## src/rtl/vga_timing_gen_pkg.sv

```systemverilog
// rtl/vga_timing_gen_pkg.sv - shared raster timing types, defaults and helpers
package vga_timing_gen_pkg;

    typedef struct packed {
        int unsigned active;
        int unsigned fp;
        int unsigned sync;
        int unsigned bp;
    } axis_timing_t;

    localparam axis_timing_t H_640 = '{active: 640, fp: 16, sync: 96, bp: 48};
    localparam axis_timing_t V_480 = '{active: 480, fp: 10, sync: 2, bp: 33};

    // Smallest r with 2**r >= v; returns 0 for v <= 1.
    function automatic int unsigned clog2(input int unsigned v);
        int unsigned r;
        r = 0;
        while ((64'd1 << r) < 64'(v)) begin
            r = r + 1;
        end
        return r;
    endfunction

endpackage

```

## src/rtl/vga_timing_gen_if.sv

```systemverilog
// rtl/vga_timing_gen_if.sv - video timing output bundle
interface vga_timing_gen_if #(
    parameter int unsigned XW = 10,
    parameter int unsigned YW = 10
);
    logic          hsync;
    logic          vsync;
    logic          de;
    logic [XW-1:0] pix_x;
    logic [YW-1:0] pix_y;
    logic          line_start;
    logic          frame_start;

    modport master (
        output hsync, vsync, de, pix_x, pix_y, line_start, frame_start
    );

    modport slave (
        input hsync, vsync, de, pix_x, pix_y, line_start, frame_start
    );
endinterface

```

## src/rtl/vga_axis_counter.sv

```systemverilog
// rtl/vga_axis_counter.sv - one raster axis: wrapping counter with active/sync decode
module vga_axis_counter #(
    parameter int unsigned TOTAL      = 800,
    parameter int unsigned ACTIVE     = 640,
    parameter int unsigned SYNC_START = 656,
    parameter int unsigned SYNC_END   = 751,
    parameter int unsigned W          = 10
) (
    input  logic         clk_i,
    input  logic         rst_n_i,
    input  logic         adv_i,
    output logic [W-1:0] cnt_o,
    output logic         wrap_o,
    output logic         active_o,
    output logic         sync_o
);

    localparam logic [W-1:0] LAST_V   = W'(TOTAL - 1);
    localparam logic [W-1:0] ACTIVE_V = W'(ACTIVE);
    localparam logic [W-1:0] SS_V     = W'(SYNC_START);
    localparam logic [W-1:0] SE_V     = W'(SYNC_END);

    logic [W-1:0] cnt_q;
    logic [W-1:0] cnt_d;

    always_comb begin
        cnt_d = cnt_q;
        if (adv_i) begin
            cnt_d = (cnt_q == LAST_V) ? '0 : cnt_q + 1'b1;
        end
    end

    always_ff @(posedge clk_i or negedge rst_n_i) begin
        if (!rst_n_i) begin
            cnt_q <= '0;
        end else begin
            cnt_q <= cnt_d;
        end
    end

    // wrap is a position flag, not gated by adv; the parent qualifies it.
    assign cnt_o    = cnt_q;
    assign wrap_o   = (cnt_q == LAST_V);
    assign active_o = (cnt_q < ACTIVE_V);
    assign sync_o   = (cnt_q >= SS_V) && (cnt_q <= SE_V);

endmodule

```

## src/rtl/vga_timing_gen.sv

```systemverilog
// rtl/vga_timing_gen.sv - raster timing generator with registered sync/DE/coordinate outputs
module vga_timing_gen
    import vga_timing_gen_pkg::*;
#(
    parameter int unsigned H_ACTIVE = H_640.active,
    parameter int unsigned H_FP     = H_640.fp,
    parameter int unsigned H_SYNC   = H_640.sync,
    parameter int unsigned H_BP     = H_640.bp,
    parameter int unsigned V_ACTIVE = V_480.active,
    parameter int unsigned V_FP     = V_480.fp,
    parameter int unsigned V_SYNC   = V_480.sync,
    parameter int unsigned V_BP     = V_480.bp,
    parameter bit          SYNC_POL = 1'b0
) (
    input  logic                clk_i,
    input  logic                rst_n_i,
    input  logic                en_i,
    vga_timing_gen_if.master    vid_o
);

    localparam int unsigned H_TOTAL = H_ACTIVE + H_FP + H_SYNC + H_BP;
    localparam int unsigned V_TOTAL = V_ACTIVE + V_FP + V_SYNC + V_BP;
    localparam int unsigned XW      = clog2(H_TOTAL);
    localparam int unsigned YW      = clog2(V_TOTAL);

    generate
        if (H_ACTIVE == 0 || H_FP == 0 || H_SYNC == 0 || H_BP == 0 ||
            V_ACTIVE == 0 || V_FP == 0 || V_SYNC == 0 || V_BP == 0 ||
            XW > 16 || YW > 16) begin : g_bad_params
            $error("vga_timing_gen: zero timing parameter or counter wider than 16 bits");
        end
    endgenerate

    logic [XW-1:0] h_cnt;
    logic [YW-1:0] v_cnt;
    logic          h_wrap, h_act, h_sync;
    logic          v_wrap, v_act, v_sync;

    vga_axis_counter #(
        .TOTAL      (H_TOTAL),
        .ACTIVE     (H_ACTIVE),
        .SYNC_START (H_ACTIVE + H_FP),
        .SYNC_END   (H_ACTIVE + H_FP + H_SYNC - 1),
        .W          (XW)
    ) u_h (
        .clk_i    (clk_i),
        .rst_n_i  (rst_n_i),
        .adv_i    (en_i),
        .cnt_o    (h_cnt),
        .wrap_o   (h_wrap),
        .active_o (h_act),
        .sync_o   (h_sync)
    );

    vga_axis_counter #(
        .TOTAL      (V_TOTAL),
        .ACTIVE     (V_ACTIVE),
        .SYNC_START (V_ACTIVE + V_FP),
        .SYNC_END   (V_ACTIVE + V_FP + V_SYNC - 1),
        .W          (YW)
    ) u_v (
        .clk_i    (clk_i),
        .rst_n_i  (rst_n_i),
        .adv_i    (en_i && h_wrap),
        .cnt_o    (v_cnt),
        .wrap_o   (v_wrap),
        .active_o (v_act),
        .sync_o   (v_sync)
    );

    logic          hsync_q, hsync_d;
    logic          vsync_q, vsync_d;
    logic          de_q, de_d;
    logic [XW-1:0] pix_x_q, pix_x_d;
    logic [YW-1:0] pix_y_q, pix_y_d;
    logic          ls_q, ls_d;
    logic          fs_q, fs_d;

    // While frozen, strobes and DE drop but syncs and coordinates keep their last value.
    always_comb begin
        hsync_d = hsync_q;
        vsync_d = vsync_q;
        pix_x_d = pix_x_q;
        pix_y_d = pix_y_q;
        de_d    = 1'b0;
        ls_d    = 1'b0;
        fs_d    = 1'b0;
        if (en_i) begin
            de_d    = h_act && v_act;
            pix_x_d = de_d ? h_cnt : '0;
            pix_y_d = de_d ? v_cnt : '0;
            ls_d    = de_d && (h_cnt == '0);
            fs_d    = (h_cnt == '0) && (v_cnt == '0);
            hsync_d = h_sync ? SYNC_POL : ~SYNC_POL;
            vsync_d = v_sync ? SYNC_POL : ~SYNC_POL;
        end
    end

    always_ff @(posedge clk_i or negedge rst_n_i) begin
        if (!rst_n_i) begin
            hsync_q <= ~SYNC_POL;
            vsync_q <= ~SYNC_POL;
            de_q    <= 1'b0;
            pix_x_q <= '0;
            pix_y_q <= '0;
            ls_q    <= 1'b0;
            fs_q    <= 1'b0;
        end else begin
            hsync_q <= hsync_d;
            vsync_q <= vsync_d;
            de_q    <= de_d;
            pix_x_q <= pix_x_d;
            pix_y_q <= pix_y_d;
            ls_q    <= ls_d;
            fs_q    <= fs_d;
        end
    end

    assign vid_o.hsync       = hsync_q;
    assign vid_o.vsync       = vsync_q;
    assign vid_o.de          = de_q;
    assign vid_o.pix_x       = pix_x_q;
    assign vid_o.pix_y       = pix_y_q;
    assign vid_o.line_start  = ls_q;
    assign vid_o.frame_start = fs_q;

    logic unused_wrap;
    assign unused_wrap = v_wrap;

endmodule

```

## src/flat_wrapper.sv

```systemverilog
// flat-port wrapper written by rule: the top's interface ports become plain ports
module vga_timing_gen_flat import vga_timing_gen_pkg::*;
#(
    parameter int unsigned H_ACTIVE = H_640.active,
    parameter int unsigned H_FP     = H_640.fp,
    parameter int unsigned H_SYNC   = H_640.sync,
    parameter int unsigned H_BP     = H_640.bp,
    parameter int unsigned V_ACTIVE = V_480.active,
    parameter int unsigned V_FP     = V_480.fp,
    parameter int unsigned V_SYNC   = V_480.sync,
    parameter int unsigned V_BP     = V_480.bp,
    parameter bit          SYNC_POL = 1'b0
)
  (clk_i, rst_n_i, en_i, vid_o_hsync, vid_o_vsync, vid_o_de, vid_o_pix_x, vid_o_pix_y, vid_o_line_start, vid_o_frame_start);
  vga_timing_gen_if #(.XW((5)), .YW((4))) vid_o_i ();
  input  logic clk_i;
  input  logic rst_n_i;
  input  logic en_i;
  output wire logic [$bits(vid_o_i.hsync)-1:0] vid_o_hsync;
  output wire logic [$bits(vid_o_i.vsync)-1:0] vid_o_vsync;
  output wire logic [$bits(vid_o_i.de)-1:0] vid_o_de;
  output wire logic [$bits(vid_o_i.pix_x)-1:0] vid_o_pix_x;
  output wire logic [$bits(vid_o_i.pix_y)-1:0] vid_o_pix_y;
  output wire logic [$bits(vid_o_i.line_start)-1:0] vid_o_line_start;
  output wire logic [$bits(vid_o_i.frame_start)-1:0] vid_o_frame_start;
  assign vid_o_hsync = vid_o_i.hsync;
  assign vid_o_vsync = vid_o_i.vsync;
  assign vid_o_de = vid_o_i.de;
  assign vid_o_pix_x = vid_o_i.pix_x;
  assign vid_o_pix_y = vid_o_i.pix_y;
  assign vid_o_line_start = vid_o_i.line_start;
  assign vid_o_frame_start = vid_o_i.frame_start;
  vga_timing_gen #(.H_ACTIVE(H_ACTIVE), .H_FP(H_FP), .H_SYNC(H_SYNC), .H_BP(H_BP), .V_ACTIVE(V_ACTIVE), .V_FP(V_FP), .V_SYNC(V_SYNC), .V_BP(V_BP), .SYNC_POL(SYNC_POL)) u_core (.clk_i(clk_i), .rst_n_i(rst_n_i), .en_i(en_i), .vid_o(vid_o_i));
endmodule
```

## config.mk

```make
export PLATFORM = ihp-sg13g2
export DESIGN_NAME = vga_timing_gen_flat
export DESIGN_NICKNAME = d
export VERILOG_FILES = /design/src/rtl/vga_timing_gen_pkg.sv /design/src/rtl/vga_timing_gen_if.sv /design/src/rtl/vga_axis_counter.sv /design/src/rtl/vga_timing_gen.sv /design/src/flat_wrapper.sv
export SDC_FILE = /design/constraint.sdc
export NUM_CORES = 1
export LEC_CHECK = 0
export ABC_CLOCK_PERIOD_IN_PS = 3300
export BUFFER_PORTS_ARGS = -buffer_cell sg13g2_buf_4
export CAP_MARGIN = 5
export CORE_MARGIN = 20
export CORE_UTILIZATION = 30
export DETAILED_ROUTE_END_ITERATION = 7
export GPL_ROUTABILITY_DRIVEN = 0
export SETUP_SLACK_MARGIN = 0.4
export SLEW_MARGIN = 20
export SYNTH_ARGS = -nofsm -noshare
export SYNTH_HDL_FRONTEND = slang
export SYNTH_HIERARCHICAL = 1
export SYNTH_SLANG_ARGS = --single-unit
```

## constraint.sdc

```tcl
create_clock -name clk_i -period 3.3 [get_ports clk_i]
set_input_delay 0.66 -clock clk_i [delete_from_list [all_inputs] [get_ports clk_i]]
set_output_delay 0.66 -clock clk_i [all_outputs]
set_load 0.05 [all_outputs]
```

==> results of run 1 <==
## stage by stage
stage	hold WS [ps]	utilization	setup WS (ps)
floorplan	272	-	1820
global placement	295	0.346	1640
detailed placement	293	0.346	1590
CTS	300	0.363	1640
global route	320	0.363	1440
finish	296	0.363	1620
## Yosys cell counts (3+ instances only)
cell type	n	area, um^2
a21oi_1	4	36.3
a22oi_1	9	97.6
buf_4	3	43.5
dfrbpq_1	34	1670
inv_1	16	87.1
nand2_1	14	102
nand2b_1	4	36.3
nand3_1	7	63.5
nand4_1	5	54.4
nor2_1	9	65.3
nor3_1	4	36.3
nor4_1	6	65.3
nor4_2	5	109
o21ai_1	9	81.6
xnor2_1	10	145
xor2_1	5	72.6
## sequential cells by signal, summed over array words and instances (netlist names), 4 cells and up
| name | count |
|---|---|
| u_core/u_h/cnt_o | 10 |
| u_core/u_v/cnt_o | 10 |
| u_core/pix_x_q | 5 |
| u_core/pix_y_q | 4 |
## cells by family after synthesis
group | count (synthesis) | share of synthesized area
AND/OR/NAND/NOR | 70 | 0.243
flip-flops | 34 | 0.563
AO/OA/AOI/OAI | 22 | 0.0728
buffers and inverters | 20 | 0.0478
XOR/XNOR | 15 | 0.0735
## worst paths after layout
kind / from / to / slack [ps] / cells past startpoint
max: u_core/u_h/cnt_o[0] / u_core/u_v/cnt_o[8] / 1620 / 7
min: u_core/u_v/cnt_o[8] / u_core/u_v/cnt_o[8] / 300 / 1
max reg2reg: u_core/u_h/cnt_o[0] / u_core/u_v/cnt_o[8] / 1620 / 7
min reg2reg: u_core/u_v/cnt_o[8] / u_core/u_v/cnt_o[8] / 300 / 1
max in group asynchronous: rst_n_i / u_core/u_h/cnt_o[8] / 2140 / 3
min in group asynchronous: rst_n_i / u_core/pix_y_q[2] / 630 / 1
## power by group
group	switching (mW)	internal, mW	total (mW)
logic	0.120	0.0733	0.194
clock network	0.103	0.105	0.209
registers	0.0368	0.643	0.680
total	0.260	0.822	1.08
## routing by layer
metal	vias up	routed length (um)	share of wire
Metal5	-	0	0
Metal4	0	91	0.019
Metal3	24	2430	0.51
Metal2	595	2220	0.47
Metal1	663	-	-
## worst max-delay path, delay by kind of cell (launching register included)
| family | cells | cell delay, ps |
|---|---|---|
| XOR/XNOR | 1 | 90 |
| AND/OR/NAND/NOR | 6 | 1200 |
| flip-flops | 1 | 260 |
## cell type report
cell class / count / area share
sequential: 34 / 0.491
multi-input combinational: 107 / 0.340
timing repair buffer: 27 / 0.0920
clock buffer: 9 / 0.0385
inverter: 17 / 0.0289
clock inverter: 6 / 0.00963
==> out/results.ini, run 1 <==
[routing]
wirelength_mm=4.74
ant_nets=0
num_vias=1282
vias_per_cell=6.41
avgRoutedWirePerCell_um=23.7
drc=0
firstDrtPassIters=4
first_iter_violations=75

[placement]
placed_cell_area_um2=3230
hpwlAfterDp_mm=3.42
dp_cells=185
numPortBuffers=16

[floorplan]
die_width_um=139
n_tap_cell=0
fp-row-count=25
start_util=0.317
die_h_um=139
core_um2=9340
io_pins=17
dieArea_um2=19400

[sta]
timing.slew.headroom=0.909
finalClockSkew_ps=6.53
drv_fanout=0
setup_tns_ps=0
timing.fmax_mhz=597
rsz0062_at_grt=no
finalHoldViolations=0
worst_slew_pin_slew_ps=229
finalSetupViolCount=0
finalCriticalPeriod_ps=1680
min_period_over_period=0.508
slew_viol_final=0

[worst_setup_path]
critPathKind=reg -> reg
worstPathRequired_ps=3400
crit_arrival_ps=1780
crit_path_max_incr_delay_ps=260
crit_fanout=7
crit_path_cell_trace=nand3_1 -> nor4_1 -> and2_1 -> nand4_1 -> nor2_2 -> and4_1 -> xor2_1
crit_path_start_kind=register
slowest_stage=dfrbpq_1
critPathCaptureType=register

[cts]
ctsResizeCount=0
cts_sinks=34
cts_htree_levels=3
cts_made_buffers=9
cts_root_buffer=buf_4
clk_latency_ps=230
clk_path_buf_depth=2
tritoncts=done
path_clk_slew_ps=40
post-cts-setup-buffer-count=0
ctsHoldBuffers=0

[cells_and_area]
instances_no_fill=200
syn_to_final_growth_pct=14.6
nNetsFinal=199
antenna_cells=0
layout-drive-gt1-share=0.170
regArea_um2=1670
final_common_cell=dfrbpq_1
fillers=598
final_cell_mix=34 x dfrbpq_1, 25 x buf_4, 22 x inv_1
multi_input_comb_area_um2=1150
final_cell_area_um2=3390

[synth]
synth_fp_nets=164
ys.flop_type=dfrbpq_1
ys_types=27
netlist_area_um2=2960
ys_seq_area_frac=0.563
syn_inst=161
yosysWarnings=6
syn_area_per_cell_um2=18.4
synth_seq_cells=34

[global_routing]
grt_pass1_vias=1361
grtUsagemetal3=0.0705
grt_busiest_layer=Metal2
grt_pass1_wl_mm=7.98
grt_max_degree=9
overflow=0
metal2_usage=0.0796
grt_use_metal4=0
antenna_found_initial=0
grtUsageTotal=0.0374

[pwr]
p_leak_nw=385
power.density_nw_per_um2=319
vdd_drop_max_v=0.00238
p_total_mw=1.08

[min_path]
hold_path_class=reg -> reg

[run_status]
status=finished clean

[run]
drv_cap=0

(Power assumes the default switching activity.)
==> inputs of run 2 (changes only) <==
ABC_AREA = 1   (was unset)
ABC_CLOCK_PERIOD_IN_PS = 1700   (was 3300)
clock period = 1.7 ns   (was 3.3 ns; I/O delays follow)
==> out/results.ini, run 2 <==
[cts]
clk_path_buf_depth=2
cts_htree_levels=3
path_clk_slew_ps=40
cts_sinks=34
tritoncts=done
cts_root_buffer=buf_4
ctsHoldBuffers=0
cts_made_buffers=9
clk_latency_ps=230

[cells_and_area]
final_cell_mix=35 x buf_1, 31 x inv_1, 29 x nand2_1
fillers=655
layout-drive-gt1-share=0.230
multi_input_comb_area_um2=1200
antenna_cells=0
regArea_um2=1680
final_common_cell=buf_1
syn_to_final_growth_pct=20.8
nNetsFinal=260

[routing]
num_vias=1415
metal2_length_mm=2.66
wl_metal3_mm=2.10
first_iter_violations=76
avgRoutedWirePerCell_um=18.6
ant_nets=0
drc=0
wl_metal4_um=81
vias_per_cell=5.42
wirelength_mm=4.84
firstDrtPassIters=4

[sta]
finalSetupViolCount=0
rsz0062_at_grt=yes
worst_slew_pin_slew_ps=235
timing.fmax_mhz=812
timing.slew.headroom=0.906
finalCriticalPeriod_ps=1230
holdWs_ps=289
finalClockSkew_ps=6.45
setup_tns_ps=0
slew_viol_final=0
drv_fanout=0
min_period_over_period=0.724
finalHoldViolations=0

[min_path]
hold_path_class=in -> reg

[worst_setup_path]
crit_path_cell_trace=inv_4 -> nand2_2 -> nand2b_1 -> nor2_2 -> nand2_2 -> inv_2 -> nand3_1 -> nor2_2 -> buf_1 -> nand4_1 -> nand2_1 -> nor2b_1
crit_path_max_incr_delay_ps=210
critPathCaptureType=register
crit_arrival_ps=1340
crit_fanout=4
critPathKind=reg -> reg
critical-path-top-delay-family=simple AND/OR/NAND/NOR gates
critPathBufInv=3
crit_path_start_kind=register
slowest_stage=dfrbpq_2
worstPathRequired_ps=1810

[pwr]
power.density_nw_per_um2=545
p_leak_nw=398
comb_power_share=0.153
p_seq_frac=0.652
swShare=0.213
clockPowerShare=0.195
p_sw_mw=0.432
p_int_mw=1.59
vdd_drop_max_v=0.00754

[synth]
ys.flop_type=dfrbpq_1
yosysTopAreaCellShare=0.541
ys_seq_area_frac=0.541
synth_seq_cells=34
syn_inst=198
synthTopCellsByCount=34 x dfrbpq_1, 32 x nand2_1, 27 x inv_1
yosysMostFrequentCell=dfrbpq_1
yosysWarnings=6
ys_types=26
yosys-top-cells-area=dfrbpq_1 54%, nand2_1 7.5%, nor2_1 5.2%, inv_1 4.8%, o21ai_1 4.4%
synth_top_area_cell=dfrbpq_1
synth_fp_nets=201
syn_area_per_cell_um2=15.5
netlist_area_um2=3080

[placement]
hpwlAfterDp_mm=3.42
numPortBuffers=16

[global_routing]
grt_max_degree=9
antenna_found_initial=0
grt_pass1_wl_mm=7.29
grt_busiest_layer=Metal2
overflow=0
grt_use_metal4=0
grtUsageTotal=0.0334
metal2_usage=0.0836
grt_pass1_vias=1327
grtUsagemetal3=0.0537

[floorplan]
die_h_um=141
dieArea_um2=20000
n_tap_cell=0
start_util=0.311
io_pins=17
die_width_um=141
fp-row-count=26
core_um2=9910

[run]
drv_cap=0

[run_status]
status=finished clean

[run 2: cell types whose count changed after synthesis, sizes merged, moves of 3 or more]
cell,change
nand2,+26
nor2,+16
inv,+14
nor4,-10
a22oi,-8
nor2b,+6
o21ai,+6
nor3,+4
or2,-3
xor2,-3
[run 2: cell families after synthesis]
family | synth area share
and+or+nand+nor | 0.279
DFF | 0.541
buffers and inverters | 0.0725
AOI/OAI and AO/OA | 0.0595
xor gates and xnor gates | 0.0472
[run 2: stage by stage]
stage | power [mW] | cell area, um^2 | utilization | setup slack (ps) | instances
floorplan | 1.46 | 3080 | - | 428 | 198
global placement | 1.52 | 3330 | 0.336 | 311 | 220
detailed placement | 1.53 | 3330 | 0.336 | 263 | 220
CTS | 1.94 | 3530 | 0.356 | 401 | 238
global route | 2.12 | 3720 | 0.375 | 356 | 261
finish | 2.03 | 3720 | 0.375 | 469 | 261
[run 2: worst reg2reg max path: stages, from the launching register on]
cell	delay, ps
dfrbpq_2	210
inv_4	30
nand2_2	50
nand2b_1	110
nor2_2	80
nand2_2	50
inv_2	50
nand3_1	110
nor2_2	120
buf_1	110
nand4_1	100
nand2_1	60
nor2b_1	30
[run 2: routing by layer]
metal | up-vias | part of all wire
Metal5 | - | 0
Metal4 | 0 | 0.017
Metal3 | 18 | 0.43
Metal2 | 625 | 0.55
Metal1 | 772 | -
[run 2: worst paths after layout]
check                           depth (start not counted)  slack (ps)             endpoint           startpoint
worst max-delay path                                   12         470  u_core/u_v/cnt_o[9]  u_core/u_h/cnt_o[5]
worst min-delay path                                    2         290  u_core/u_h/cnt_o[5]                 en_i
worst max register to register                         12         470  u_core/u_v/cnt_o[9]  u_core/u_h/cnt_o[5]
worst min register to register                          2         290    u_core/pix_y_q[2]    u_core/pix_y_q[2]
max in group asynchronous                               3         980    u_core/pix_x_q[2]              rst_n_i
min in group asynchronous                               1         320  u_core/u_v/cnt_o[7]              rst_n_i
[run 2: final cells by class]
cell class | instances | share of cell area
Clock buffer | 9 | 0.0351
Inverter | 31 | 0.0493
Multi-Input combinational cell | 130 | 0.324
Sequential cell | 34 | 0.452
Clock inverter | 6 | 0.00878
Timing Repair Buffer | 51 | 0.131
[run 2: power groups by stage]
stage	Sequential, mW	Clock, mW	Combinational (mW)
2_1_floorplan	1.31	0	0.153
3_3_place_gp	1.33	0	0.192
5_1_grt	1.33	0.438	0.346
3_5_place_dp	1.33	0	0.192
6_report	1.32	0.395	0.309
4_1_cts	1.33	0.409	0.196
[run 2: timing repair]
action | 4_1_cts | 5_1_grt
setup buffers | 3 | 23
gates resized for setup | 8 | 8
setup endpoints to repair | 5 | 7
pin swaps | 3 | 6
hold endpoints to repair | 0 | 0
